===== src/rtl/hrm_io_stream.sv =====
// hrm_io_stream - table-driven INBOX feeder, OUTBOX drainer and watchdog for the hrmcpu ports.
// The feed replays {delay, data} entries; the drain and the watchdog run independently of it.
module hrm_io_stream #(
  parameter int DATA_W    = 8,
  parameter int DELAY_W   = 10,
  parameter int AW        = 6,
  parameter     STIM_FILE = "INBOX.hex",
  parameter int POP_GAP   = 1,
  parameter int TIMEOUT   = 5000,
  parameter int TW        = 16
) (
  input  logic              clk,
  input  logic              i_rst,
  input  logic              start,
  input  logic [AW:0]       stim_len,
  input  logic              drain_en,
  input  logic              in_full,
  output logic [DATA_W-1:0] in_data,
  output logic              in_wr,
  input  logic              out_empty,
  input  logic [DATA_W-1:0] out_data,
  output logic              out_rd,
  output logic              cap_valid,
  output logic [DATA_W-1:0] cap_data,
  output logic [15:0]       cap_count,
  output logic              busy,
  output logic              feed_done,
  output logic              timeout
);

  localparam int EW = DELAY_W + DATA_W;
  localparam int GW = (POP_GAP > 0) ? $clog2(POP_GAP + 1) : 1;
  localparam logic [TW-1:0] WD_LAST = TW'((TIMEOUT > 0) ? TIMEOUT - 1 : 0);

  typedef enum logic [2:0] {S_IDLE, S_LOAD, S_WAIT, S_PUSH, S_DONE} state_t;

  logic [EW-1:0]      mem [0:(1<<AW)-1];
  state_t             state;
  logic [AW-1:0]      ptr;
  logic [AW:0]        len;
  logic [DELAY_W-1:0] dly_cnt;
  logic [DATA_W-1:0]  data_reg;
  logic [GW-1:0]      gap_cnt;
  logic [TW-1:0]      wd_cnt;
  logic               wd_armed;

  // The table read lands directly in dly_cnt/data_reg, so LOAD is the read cycle.
  always_ff @(posedge clk or posedge i_rst) begin
    if (i_rst) begin
      state    <= S_IDLE;
      ptr      <= '0;
      len      <= '0;
      dly_cnt  <= '0;
      data_reg <= '0;
    end else begin
      case (state)
        S_IDLE, S_DONE: begin
          if (start) begin
            len   <= stim_len;
            ptr   <= '0;
            state <= (stim_len == '0) ? S_DONE : S_LOAD;
          end
        end
        S_LOAD: begin
          {dly_cnt, data_reg} <= mem[ptr];
          state               <= S_WAIT;
        end
        S_WAIT: begin
          if (dly_cnt == '0) state <= S_PUSH;
          else               dly_cnt <= dly_cnt - 1'b1;
        end
        S_PUSH: begin
          if (!in_full) begin
            ptr   <= ptr + 1'b1;
            state <= ({1'b0, ptr} == len - 1'b1) ? S_DONE : S_LOAD;
          end
        end
        default: state <= S_IDLE;
      endcase
    end
  end

  assign in_data   = data_reg;
  assign in_wr     = (state == S_PUSH) & ~in_full;
  assign busy      = (state == S_LOAD) | (state == S_WAIT) | (state == S_PUSH);
  assign feed_done = (state == S_DONE);

  assign out_rd = drain_en & ~out_empty & (gap_cnt == '0);

  always_ff @(posedge clk or posedge i_rst) begin
    if (i_rst) begin
      gap_cnt   <= '0;
      cap_valid <= 1'b0;
      cap_data  <= '0;
      cap_count <= '0;
    end else begin
      cap_valid <= out_rd;
      if (out_rd) begin
        cap_data <= out_data;
        gap_cnt  <= GW'(POP_GAP);
        if (cap_count != 16'hFFFF) cap_count <= cap_count + 1'b1;
      end else if (gap_cnt != '0) begin
        gap_cnt <= gap_cnt - 1'b1;
      end
    end
  end

  // start outranks expiry; the flag only informs, it never stops either engine.
  always_ff @(posedge clk or posedge i_rst) begin
    if (i_rst) begin
      wd_cnt   <= '0;
      wd_armed <= 1'b0;
      timeout  <= 1'b0;
    end else if (start) begin
      wd_cnt   <= '0;
      timeout  <= 1'b0;
      wd_armed <= (TIMEOUT != 0);
    end else if (wd_armed) begin
      if (wd_cnt == WD_LAST) begin
        timeout  <= 1'b1;
        wd_armed <= 1'b0;
      end else begin
        wd_cnt <= wd_cnt + 1'b1;
      end
    end
  end

endmodule


===== config.mk =====
export PLATFORM = asap7
export DESIGN_NAME = hrm_io_stream
export DESIGN_NICKNAME = d
export VERILOG_FILES = /design/src/rtl/hrm_io_stream.sv
export SDC_FILE = /design/constraint.sdc
export NUM_CORES = 1
export LEC_CHECK = 0
export CAP_MARGIN = 5
export CELL_PAD_IN_SITES_DETAIL_PLACEMENT = 0
export CELL_PAD_IN_SITES_GLOBAL_PLACEMENT = 1
export CORE_AREA = 1 1 14.6 9.4
export CORNER = BC
export CTS_CLUSTER_SIZE = 20
export DETAILED_ROUTE_END_ITERATION = 6
export DIE_AREA = 0 0 15.6 10.4
export DONT_BUFFER_PORTS = 1
export PLACE_DENSITY_LB_ADDON = 0.12
export SKIP_CTS_REPAIR_TIMING = 1
export SYNTH_ARGS = -nofsm -noshare
export SYNTH_HDL_FRONTEND = slang
export SYNTH_SLANG_ARGS = --single-unit

===== constraint.sdc =====
# times in ps, capacitances in fF
create_clock -name clk -period 335 [get_ports clk]
set_input_delay 16.75 -clock clk [delete_from_list [all_inputs] [get_ports clk]]
set_output_delay 16.75 -clock clk [all_outputs]
set_load 2 [all_outputs]

Yosys cells after proc, flatten, opt, wreduce, memory -nomap -nowiden

Index checks and enable logic that the tools add are counted.

$add $sub $neg: 6
Equal/unequal tests: 12
Multiplexer cells: 22
Bitwise gates (word level): 8
Reduce and logical (&&, ||, !) cells: 15

Operator list:

| kind                                                | number |
|---|---|
| 2-to-1 mux 16 bit                                   | 3 |
| adder 16 x 1 -> 16 bit (second input constant)      | 2 |
| one-hot mux 10 bit (2 select lines)                 | 1 |
| == test 16 x 13 -> 1 bit (second input constant)    | 1 |
| inequality test 16 bit (second input constant)      | 1 |
| 2-to-1 mux 3 bit                                    | 5 |
| 2-to-1 mux 6 bit                                    | 2 |
| one-hot mux 3 bit (4 select lines)                  | 1 |
| one-hot mux 6 bit (2 select lines)                  | 1 |
| zero test 10 bit                                    | 1 |
| 2-to-1 mux 10 bit                                   | 1 |
| inequality test 2 bit (second input constant)       | 5 |
| AND reduction 2 bit                                 | 5 |
| subtractor 10 x 1 -> 10 bit (second input constant) | 1 |
| 2-to-1 mux 1 bit                                    | 8 |
| nonzero test 2 bit                                  | 4 |
| == test 6 x 7 -> 1 bit                              | 1 |
| zero test 7 bit                                     | 1 |
| subtractor 7 x 1 -> 7 bit (second input constant)   | 1 |
| adder 6 x 1 -> 6 bit (second input constant)        | 1 |
| == test 3 x 2 -> 1 bit (second input constant)      | 2 |
| AND reduction 3 bit                                 | 2 |
| bitwise AND 1 bit                                   | 3 |
| == test 3 x 1 -> 1 bit (second input constant)      | 1 |
| 6 further kinds                                     | 9 |

Register bits: 78
Input bits: 21
Logic and storage cells: 75

Longest topological paths before layout

Gate-level depths: netlist of run 1.

Depth in word-level cells: 5
Mapped depth: 6
Depth with buffers taken out: 6

Worst setup path before layout of run 1

No wires, ideal clock.

Kind: register to register
Start: reg wd_cnt[4]
End: reg wd_cnt[15]
Library setup time: 14.6 ps
Data arrival time: 207.6 ps
Required time: 320.4 ps
Setup slack: 112.7 ps
Cell stages (with the launch flop): 6
Path through: DFFASRHQNx1 > OR4x1 > OR5x1 > OR5x1 > XOR2x2 > AND2x2

Longest elaborated chain between the ends: 4
Elaborated cells on any way between the ends: 7

Ends and longest elaborated chain:

| element                | RTL line | text |
|---|---|---|
| start, declared        | 44       | `logic [TW-1:0] wd_cnt;` |
| start signal, assigned | 123      | `wd_cnt <= wd_cnt + 1'b1;` |
| adder 16 x 1 -> 16 bit | 123      |  |
| 2-to-1 mux 16 bit      | 119      | `if (wd_cnt == WD_LAST) begin` |
| 2-to-1 mux 16 bit      | 118      | `end else if (wd_armed) begin` |
| 2-to-1 mux 16 bit      | 114      | `end else if (start) begin` |

Several ways; a longest one is shown, not always the timed one. The select of a mux whose other input is x is not followed.
A chain may end at the register's enable or synchronous reset.

Worst setup path in the final report of run 1

Start: reg cap_count[0]
End: reg cap_count[2]

Longest elaborated chain between the ends: 2
Elaborated cells on any way between the ends: 3

Ends and longest elaborated chain:

| element                                                                        | RTL line | text |
|---|---|---|
| start, declared                                                                | 25       | `output logic [15:0] cap_count,` |
| start signal, assigned                                                         | 101      | `if (cap_count != 16'hFFFF) cap_count <= cap_count + 1'b1;` |
| parallel branches: the longest is 2 deep, another holds adder 16 x 1 -> 16 bit | --       |  |

Several ways; the timed one is not identified.

==> reports/results.tsv, run 1 <==
stage	metric	value	unit
cells_and_area	Syn-to-layout area delta	15.4	%
placement	# port buffers	0	
cells_and_area	Final nets	493	
synthesis	synthesized area per cell	0.149	sq um
setup_path	WP data required	370	ps
setup_path	worst r2r dst	cap_count[2]	
power_and_ir_drop	Max VDD drop	3370	uV
clocking	Clk pin slew, worst setup/hold paths	18	ps
route	M3 WL	433	um
floorplan	Initial Util	49.5	%
sta	Hold Vio Cnt, Final	6	
min_path	Min-Delay Path Class	input pin to async pin	
route	M4 wire len	81	um
synthesis	post-synthesis sequential area ratio	48.1	%
setup_path	FF-to-FF setup slack	83	ps
setup_path	WS Path Type	flip-flop to flip-flop	
sta	Worst Skew	3.85	ps
route	DRT iter0 DRCs	126	
setup_path	Worst Reg-to-Reg Cells	5	
setup_path	Startpoint Class	flip-flop	
status	failing checks	negative hold slack	
sta	Worst-Margin Slew	245	ps
status	status	complete, but fails checks	
floorplan	die area	162	sq um
clocking	clock tree buffer depth	2	
route	vias after detailed routing	3660	
global_route	vias in the first global route	3062	
power_and_ir_drop	cell area power density	16700	nW/um^2
sta	post-route minimum period	252	ps
sta	final setup vio count	0	
sta	setup TNS	0	ps
global_route	gr ovfl total	0	
clocking	TritonCTS clock tree	built	
route	Highest Signal Layer	M5	
sta	Tcrit/Tclk final	75.3	%
sta	unrepaired setup endpoints after global routing	false	
cells_and_area	filler instances	598	
synthesis	Synth cell types	39	
setup_path	endpoint type of the worst setup path	flip-flop	
route	DRT Pass-1 Iters	2	
global_route	largest net degree at the start of global routing	70	
sta	Min Hold Slack	-1.10	ps
route	ANT nets after route	0	
run	max_cap viols	0	
synthesis	Ys Warns	2	
synthesis	ys async rst share	100	%
sta	Max Fclk	3970	MHz
synthesis	synthesized instance count	364	
route	DRC violations left	0	
power_and_ir_drop	Design Power	1.05	mW
floorplan	core area	110	sq um
cells_and_area	multi-input combinational cell area	24.5	sq um
route	M2 WL	442	um
placement	dpl hpwl	687	um
clocking	total clock buffers created by CTS	9	
setup_path	Critical Path AT	287	ps
floorplan	chip width	15.6	um
floorplan	Die Y	10.4	um
power_and_ir_drop	Lkg Pwr	31.6	nW
cells_and_area	layout cell share with drive strength beyond 1	30.6	%
cells_and_area	FF/Latch Area	26.2	sq um
floorplan	# IOs	59	
sta	Max Slew Vio Count	0	
synthesis	FF+latch count, synth	69	
clocking	Root Buffer	BUFx4	
clocking	clock sinks	69	
synthesis	Syn Std Cell Area	54.4	sq um
route	Via density	6.82	
route	WL final	999	um
route	WL per Instance	1.86	um
clocking	htree depth	3	
setup_path	CP Max Fanout	11	
synthesis	top_reg_cell synth	DFFASRHQNx1	
floorplan	Core Rows	30	
placement	routability congestion estimate	0.548	
sta	Max-slew headroom	23.3	%
global_route	first-pass GRT wire length	1.54	mm
cells_and_area	Ant. Diodes	0	
global_route	total track usage	7.38	%
clocking	Clk Latency, worst-skew pair	48	ps
setup_path	Worst R2R Start	cap_count[0]	
-- state kept, by name, summed over array words and instances (netlist names) --
register	cells
cap_count	16
wd_cnt	16
dly_cnt	10
cap_data	8
len	7
ptr	6
state	3
cap_valid	1
timeout	1
wd_armed	1
-- layout make-up --
type / instances / share of cell area (%)
tie cells: 77 / 5.37
flip-flops and latches: 69 / 41.7
repair buffers: 41 / 4.76
inverters: 50 / 3.53
well taps: 60 / 2.79
clock inverters: 4 / 0.558
clock buffers: 12 / 2.32
multi-input cells: 224 / 39.0
-- cell usage in the layout, fill, tap and decap left out, drive strengths merged, types with 7 or more instances in the layout --
cell type  instances
NAND2             15
AO21              15
TIEHI             69
NOR2              11
TIELO              8
OR2               12
DFFASRHQN         69
AND3              21
OAI21             13
OR3               18
OR4               12
BUF               53
XNOR2             18
AND4              11
AND2              18
INV               54
XOR2               7
OA21              23
-- critical path, cell delays in order (launching register included) --
cell and delay, ps:
DFFASRHQNx1 55, OR4x2 41, OR4x1 33, OR5x1 59, AND4x2 29, XNOR2x2 21
-- worst max-delay path by stage --
stage / depth (start not counted) / slack, ps / end / from
finish: 5 / 83 / cap_count[2] / cap_count[0]
global route: 5 / 77 / cap_count[2] / cap_count[0]
CTS: 5 / 84 / cap_count[2] / cap_count[0]
detailed placement: 5 / 87 / cap_count[2] / cap_count[0]
global placement: 5 / 90 / cap_count[2] / cap_count[0]
floorplan: 5 / 113 / wd_cnt[15] / wd_cnt[4]
-- logic make-up (layout without fill, tap and decap cells) --
group	count (synthesis)	in the layout	synth area share, %
xor+xnor	25	25	7.64
other cells	2	77	0.161
simple gates	132	132	23.6
compound gates	67	67	13.7
flops	69	69	48.1
buf+inv	69	107	6.76
-- where the power goes --
group	switching [mW]	internal [mW]
Clock	0.118	0.115
Combinational	0.177	0.196
Sequential	0.0927	0.347
-- Yosys cell counts (6+ instances only) --
cell         instances  area, sq um
OR3x1               15         1.31
OR2x2               12         1.05
XNOR2x1             10         1.75
AND2x2              16         1.40
NAND2x1             15         1.31
OAI21x1             13         1.52
DFFASRHQNx1         69         26.2
AND4x1               6        0.612
XNOR2x2              8         1.28
AO21x1              15         1.31
NOR2x1              11        0.962
XOR2x2               7         1.12
OR4x1               10         1.02
OA21x2              23         2.35
AND3x1              17         1.49
BUFx2               17         1.24
INVx1               49         2.14
-- metrics by stage --
| step | util, % | instance area (sq um) | setup slack (ps) | std cells |
|---|---|---|---|---|
| after floorplan | - | 57.7 | 113 | 439 |
| after global placement | 52.8 | 58.0 | 90.4 | 480 |
| after detailed placement | 52.8 | 58.0 | 86.9 | 480 |
| after CTS | 54.4 | 59.8 | 84.2 | 496 |
| after global routing | 57.2 | 62.8 | 76.8 | 537 |
| final | 57.2 | 62.8 | 82.8 | 537 |
-- metal layers --
metal	vias to the layer above	global-route usage [%]
M4	46	2.97
M2	2066	19.2
M7	-	0
M3	203	11.8
M5	0	2.93
M1	1345	-
M6	0	0
Note: power is estimated with default switching activity, not from simulation.
==> run 2: changes to the inputs <==
==> constraint.sdc (replaced) <==
# times in ps, capacitances in fF
create_clock -name clk -period 240 [get_ports clk]
set_input_delay 12 -clock clk [delete_from_list [all_inputs] [get_ports clk]]
set_output_delay 12 -clock clk [all_outputs]
set_load 2 [all_outputs]
==> run 2 against run 1 <==
Effect of this change:
- first-iteration DRC count increased by 12%
- clock power increased by 34%
- largest power group unchanged
- via count increased by 3.6%
- critical path depth increased by 1
- clock skew decreased by 0.79 ps
- sequential power increased by 36%
- combinational power increased by 54%
- wire length increased by 2.0%
- global-route usage increased by 0.095 points
- clock-buffer cell count decreased by 2
- critical endpoint is now cap_count[6]
- the flow now finishes without violations
- die area unchanged
==> reports/results.tsv, run 2 (same netlist as run 1, synthesis figures left out) <==
stage	metric	value	unit	change
clocking	Clk pin slew, worst setup/hold paths	19	ps	was 18 ps
cells_and_area	most frequent cells in the layout	DFFASRHQNx1, TIEHIx1, BUFx2, INVx1, OA21x2		was DFFASRHQNx1, TIEHIx1, INVx1, BUFx2, OA21x2
setup_path	Worst Reg-to-Reg Cells	6		was 5
power_and_ir_drop	Int Pwr	0.922	mW	was 0.658 mW
cells_and_area	filler instances	607		was 598
status	status	finished, final reports clean		was complete, but fails checks
route	M3 WL	449	um	was 433 um
setup_path	Critical Path AT	264	ps	was 287 ps
cells_and_area	post-route core utilization	59.5	%	was 57.2%
clocking	Clk Latency, worst-skew pair	48	ps	about the same
route	M2 WL	437	um	was 442 um
power_and_ir_drop	clock share of power	21.1	%	was 22.3%
setup_path	WS Path Type	flip-flop to flip-flop		unchanged
power_and_ir_drop	Sw Pwr	0.562	mW	was 0.388 mW
setup_path	CP Max Fanout	9		was 11
cells_and_area	multi-input combinational cell area	24.5	sq um	unchanged
global_route	total track usage	7.48	%	was 7.38%
setup_path	FF-to-FF setup slack	9	ps	was 83 ps
clocking	htree depth	3		unchanged
placement	# port buffers	0		unchanged
route	ANT nets after route	0		unchanged
cells_and_area	non-filler instance count after layout	570		was 537
setup_path	WP data required	273	ps	was 370 ps
floorplan	Die Y	10.4	um	unchanged
sta	setup TNS	0	ps	unchanged
min_path	Hold Path Sink	len[5]		
setup_path	Worst R2R Start	cap_count[1]		was cap_count[0]
sta	Tcrit/Tclk final	96.1	%	was 75.3%
setup_path	endpoint type of the worst setup path	flip-flop		unchanged
sta	Max-slew headroom	69.2	%	was 23.3%
global_route	first-pass GRT wire length	1.55	mm	was 1.54 mm
route	WL per Instance	1.79	um	was 1.86 um
sta	Max Slew Vio Count	0		unchanged
cells_and_area	Largest regs	cap_count (16), wd_cnt (16), dly_cnt (10)		unchanged
route	DRT Pass-1 Iters	4		was 2
cells_and_area	layout cell share with drive strength beyond 1	35.1	%	was 30.6%
global_route	gr ovfl total	0		unchanged
sta	unrepaired setup endpoints after global routing	false		unchanged
min_path	Min-Delay Path Class	input pin to flip-flop		was input pin to async pin
setup_path	CP Cell Sequence	OR4x2, OR4x1, OR5x1, BUFx3, AND3x2, NOR2x1		was OR4x2, OR4x1, OR5x1, AND4x2, XNOR2x2
run	max_cap viols	0		unchanged
route	WL final	1.02	mm	was 999 um
sta	Worst-Margin Slew	98.5	ps	was 245 ps
route	M4 wire len	90	um	was 81 um
min_path	hold path depth	4		
setup_path	Critical Path Max Stage Delay	50	ps	was 59 ps
clocking	Root Buffer	BUFx4		unchanged
sta	Hold Vio Cnt, Final	0		was 6
floorplan	Core Rows	30		unchanged
floorplan	# IOs	59		unchanged
setup_path	worst r2r dst	cap_count[6]		was cap_count[2]
sta	Max Fclk	4330	MHz	was 3970 MHz
cells_and_area	Syn-to-layout area delta	20.2	%	was 15.4%
sta	post-route minimum period	231	ps	was 252 ps
setup_path	crit path max-delay cell type	DFFASRHQNx1		was OR5x1
sta	final setup vio count	0		unchanged
floorplan	Initial Util	49.5	%	unchanged
placement	Placed Instances	497		was 480
setup_path	Startpoint Class	flip-flop		unchanged
floorplan	die area	162	sq um	unchanged
min_path	worst hold start	stim_len[5]		
floorplan	chip width	15.6	um	unchanged
power_and_ir_drop	combinational share of power	38.6	%	was 35.7%
global_route	vias in the first global route	3120		was 3062
clocking	clock sinks	69		unchanged
placement	dpl hpwl	710	um	was 687 um
cells_and_area	Ant. Diodes	0		unchanged
route	DRT iter0 DRCs	141		was 126
placement	routability congestion estimate	0.521		was 0.548
power_and_ir_drop	sw frac	37.8	%	was 37.1%
clocking	clock tree buffer depth	2		unchanged
clocking	TritonCTS clock tree	built		unchanged
route	DRC violations left	0		unchanged
setup_path	crit path buf inv count	1		was 0
cells_and_area	Final nets	526		was 493
setup_path	Crit path depth	6		was 5
global_route	largest net degree at the start of global routing	41		was 70
power_and_ir_drop	Lkg Pwr	34.2	nW	was 31.6 nW
power_and_ir_drop	Max VDD drop	6110	uV	was 3370 uV
route	vias after detailed routing	3791		was 3660
route	Via density	6.65		was 6.82
power_and_ir_drop	cell area power density	22700	nW/um^2	was 16700 nW/um^2
setup_path	delay-heaviest family, CP	simple AND/OR/NAND/NOR gates		unchanged
floorplan	core area	110	sq um	unchanged
power_and_ir_drop	Seq pwr share	40.3	%	was 42.0%
sta	Worst Skew	3.06	ps	was 3.85 ps
cells_and_area	FF/Latch Area	26.2	sq um	unchanged
clocking	total clock buffers created by CTS	9		unchanged
-- run 2: worst max path at each step --
stage | start | to | slack, ps
2_1_floorplan | wd_cnt[4] | wd_cnt[15] | 18
3_3_place_gp | cap_count[1] | cap_count[7] | 17
3_5_place_dp | cap_count[1] | cap_count[7] | 14
4_1_cts | cap_count[1] | cap_count[6] | 12
5_1_grt | cap_count[1] | cap_count[6] | 5
6_report | cap_count[1] | cap_count[6] | 9
-- run 2: per-stage QoR --
| stage | area (sq um) | hold slack (ps) | setup slack (ps) | power [mW] |
|---|---|---|---|---|
| 5_1_grt | 65.4 | -1.07 | 4.77 | 1.54 |
| 3_5_place_dp | 59.5 | 7.97 | 14.1 | 1.13 |
| 4_1_cts | 61.2 | -44.5 | 11.5 | 1.44 |
| 3_3_place_gp | 59.5 | 7.63 | 16.9 | 1.13 |
| 6_report | 65.4 | 1.53 | 9.30 | 1.48 |
| 2_1_floorplan | 57.7 | 16.9 | 17.7 | 1.07 |
-- run 2: final cells by class --
type / count / area share, %
sequential: 69 / 40.0
timing repair buffer: 74 / 8.72
tie: 77 / 5.15
multi-input combinational: 224 / 37.4
tap: 60 / 2.68
clock inverter: 6 / 0.848
inverter: 50 / 3.39
clock buffer: 10 / 1.76
-- run 2: layer usage --
layer  up-vias  share of wire (%)  track usage, %
M4          46                8.8            2.85
M1        1413                  -               -
M5           0                4.0            2.73
M6           0                  0               0
M7           -                  0               0
M3         196                 44            12.1
M2        2136                 43            19.7
-- run 2: power groups by stage --
stage / Clock (mW) / Combinational, mW / Sequential [mW]
2_1_floorplan: 0 / 0.474 / 0.595
3_3_place_gp: 0 / 0.521 / 0.608
3_5_place_dp: 0 / 0.523 / 0.607
4_1_cts: 0.318 / 0.525 / 0.598
5_1_grt: 0.331 / 0.599 / 0.607
6_report: 0.313 / 0.573 / 0.598
-- run 2: worst min-delay path, delay by kind of cell --
kind	cells	cell delay, ps
AO/OA/AOI/OAI	1	15
buffers and inverters	3	35
==> run 3: changes to the inputs <==
--- a/config.mk
+++ b/config.mk
@@ -14,7 +14,7 @@
 export DETAILED_ROUTE_END_ITERATION = 6
 export DIE_AREA = 0 0 15.6 10.4
 export DONT_BUFFER_PORTS = 1
-export PLACE_DENSITY_LB_ADDON = 0.12
+export PLACE_DENSITY = 0.8
 export SKIP_CTS_REPAIR_TIMING = 1
 export SYNTH_ARGS = -nofsm -noshare
 export SYNTH_HDL_FRONTEND = slang
==> run 3 against run 2 <==
Effect of this change:
- non-clock buffer count decreased by 2
- fmax grew 1.4%
- design area decreased by 0.51%
- critical path depth stayed put
- sequential share of layout area grew 0.21 points
- power shrank 2.0%
- clock power is 8.9% lower
- wire length shrank 2.0%
- via count down 0.32%
- first-iteration DRC count fell by 38%
- critical path type unchanged
- critical endpoint is now cap_count[7]
==> reports/results.tsv, run 3 (same netlist as run 1, synthesis figures left out) <==
stage	metric	value	unit	change
status	status	finished, final reports clean		unchanged
setup_path	Critical Path AT	261	ps	was 264 ps
setup_path	CP Max Fanout	10		was 9
sta	post-route minimum period	228	ps	was 231 ps
setup_path	worst r2r dst	cap_count[7]		was cap_count[6]
setup_path	WP data required	273	ps	about the same
sta	Min Hold Slack	2.78	ps	was 1.53 ps
setup_path	endpoint type of the worst setup path	flip-flop		unchanged
sta	final setup vio count	0		unchanged
clocking	htree depth	3		unchanged
floorplan	# IOs	59		unchanged
floorplan	Initial Util	49.5	%	unchanged
cells_and_area	FF/Latch Area	26.2	sq um	unchanged
clocking	Clk Latency, worst-skew pair	47	ps	was 48 ps
sta	Worst-Margin Slew	124	ps	was 98.5 ps
power_and_ir_drop	Max VDD drop	5890	uV	was 6110 uV
route	DRT Pass-1 Iters	2		was 4
placement	dpl hpwl	693	um	was 710 um
floorplan	Core Rows	30		unchanged
clocking	Root Buffer	BUFx4		unchanged
cells_and_area	Syn-to-layout area delta	19.6	%	was 20.2%
min_path	worst hold start	stim_len[4]		was stim_len[5]
min_path	hold path depth	4		unchanged
cells_and_area	filler instances	581		was 607
clocking	clock sinks	69		unchanged
setup_path	WS Path Type	flip-flop to flip-flop		unchanged
run	max_cap viols	0		unchanged
sta	setup TNS	0	ps	unchanged
power_and_ir_drop	Design Power	1.45	mW	was 1.48 mW
route	DRT iter0 DRCs	88		was 141
clocking	TritonCTS clock tree	built		unchanged
floorplan	Die Y	10.4	um	unchanged
global_route	total track usage	7.31	%	was 7.48%
setup_path	FF-to-FF setup slack	12	ps	was 9 ps
sta	Hold Vio Cnt, Final	0		unchanged
global_route	gr ovfl total	0		unchanged
route	M3 WL	443	um	was 449 um
route	M4 wire len	97	um	was 90 um
cells_and_area	most frequent cells in the layout	DFFASRHQNx1, TIEHIx1, BUFx2, INVx1, OA21x2		unchanged
setup_path	Worst Reg-to-Reg Cells	6		unchanged
route	WL per Instance	1.76	um	was 1.79 um
clocking	clock tree buffer depth	2		unchanged
route	ANT nets after route	0		unchanged
power_and_ir_drop	Lkg Pwr	33.9	nW	was 34.2 nW
global_route	vias in the first global route	3205		was 3120
clocking	Clk pin slew, worst setup/hold paths	19	ps	about the same
global_route	first-pass GRT wire length	1.54	mm	was 1.55 mm
route	DRC violations left	0		unchanged
placement	# port buffers	0		unchanged
sta	Worst Skew	3.59	ps	was 3.06 ps
global_route	largest net degree at the start of global routing	70		was 41
floorplan	chip width	15.6	um	unchanged
route	WL final	999	um	was 1.02 mm
sta	Max-slew headroom	61.4	%	was 69.2%
sta	Max Slew Vio Count	0		unchanged
cells_and_area	Final nets	524		was 526
sta	Tcrit/Tclk final	94.8	%	was 96.1%
route	M2 WL	420	um	was 437 um
cells_and_area	layout cell share with drive strength beyond 1	34.7	%	was 35.1%
setup_path	Startpoint Class	flip-flop		unchanged
clocking	total clock buffers created by CTS	9		unchanged
floorplan	die area	162	sq um	unchanged
min_path	Min-Delay Path Class	input pin to flip-flop		unchanged
cells_and_area	multi-input combinational cell area	24.5	sq um	unchanged
route	vias after detailed routing	3779		was 3791
min_path	Hold Path Sink	len[4]		was len[5]
sta	unrepaired setup endpoints after global routing	false		unchanged
power_and_ir_drop	cell area power density	22400	nW/um^2	was 22700 nW/um^2
cells_and_area	Ant. Diodes	0		unchanged
placement	routability congestion estimate	0.533		was 0.521
route	Via density	6.66		was 6.65
cells_and_area	Largest regs	cap_count (16), wd_cnt (16), dly_cnt (10)		unchanged
floorplan	core area	110	sq um	unchanged
sta	Max Fclk	4400	MHz	was 4330 MHz
setup_path	Worst R2R Start	cap_count[1]		unchanged
run 3: cell count changes in the layout (fill, tap and decap cells not counted), sizes merged:
cell  delta
INV      -1
BUF      -2
run 3: stage by stage:
step                setup WS, ps  area, sq um  instances  util [%]
floorplan                   17.7         57.7        439         -
global placement            22.0         59.4        496      54.1
detailed placement          17.9         59.4        496      54.1
CTS                         15.0         60.9        511      55.5
global route                8.51         65.0        567      59.2
finish                      12.5         65.0        567      59.2
run 3: worst max path at each step:
| stage | startpoint | end | slack (ps) |
|---|---|---|---|
| finish | cap_count[1] | cap_count[7] | 12 |
| global route | cap_count[1] | cap_count[7] | 9 |
| CTS | cap_count[1] | cap_count[7] | 15 |
| detailed placement | cap_count[1] | cap_count[7] | 18 |
| global placement | cap_count[1] | cap_count[7] | 22 |
| floorplan | wd_cnt[4] | wd_cnt[15] | 18 |
run 3: final cells by class:
type                            count  share of cell area, %
Sequential cell                    69                   40.2
Timing Repair Buffer               72                   8.52
Clock inverter                      5                  0.673
Clock buffer                       10                   1.68
Multi-Input combinational cell    224                   37.6
Tie cell                           77                   5.18
Tap cell                           60                   2.69
Inverter                           50                   3.41
run 3: per-layer routing:
| layer | vias up | part of all wire [%] | track usage, % |
|---|---|---|---|
| M6 | 0 | 0 | 0 |
| M4 | 44 | 9.7 | 2.89 |
| M2 | 2096 | 42 | 18.6 |
| M3 | 232 | 44 | 12.5 |
| M5 | 0 | 3.8 | 2.40 |
| M7 | - | 0 | 0 |
| M1 | 1407 | - | - |
run 3: power breakdown:
| group | leakage, nW | internal [mW] | switching (mW) |
|---|---|---|---|
| Sequential | 7.79 | 0.483 | 0.118 |
| Combinational | 24.9 | 0.300 | 0.268 |
| Clock | 1.16 | 0.121 | 0.164 |
| Total | 33.9 | 0.904 | 0.549 |
run 3: worst max-delay path: stages (launching register included):
cell         delay, ps
DFFASRHQNx1         50
OR4x2               39
OR4x1               32
OR5x1               38
BUFx3               22
AND3x2              20
XNOR2x1              9
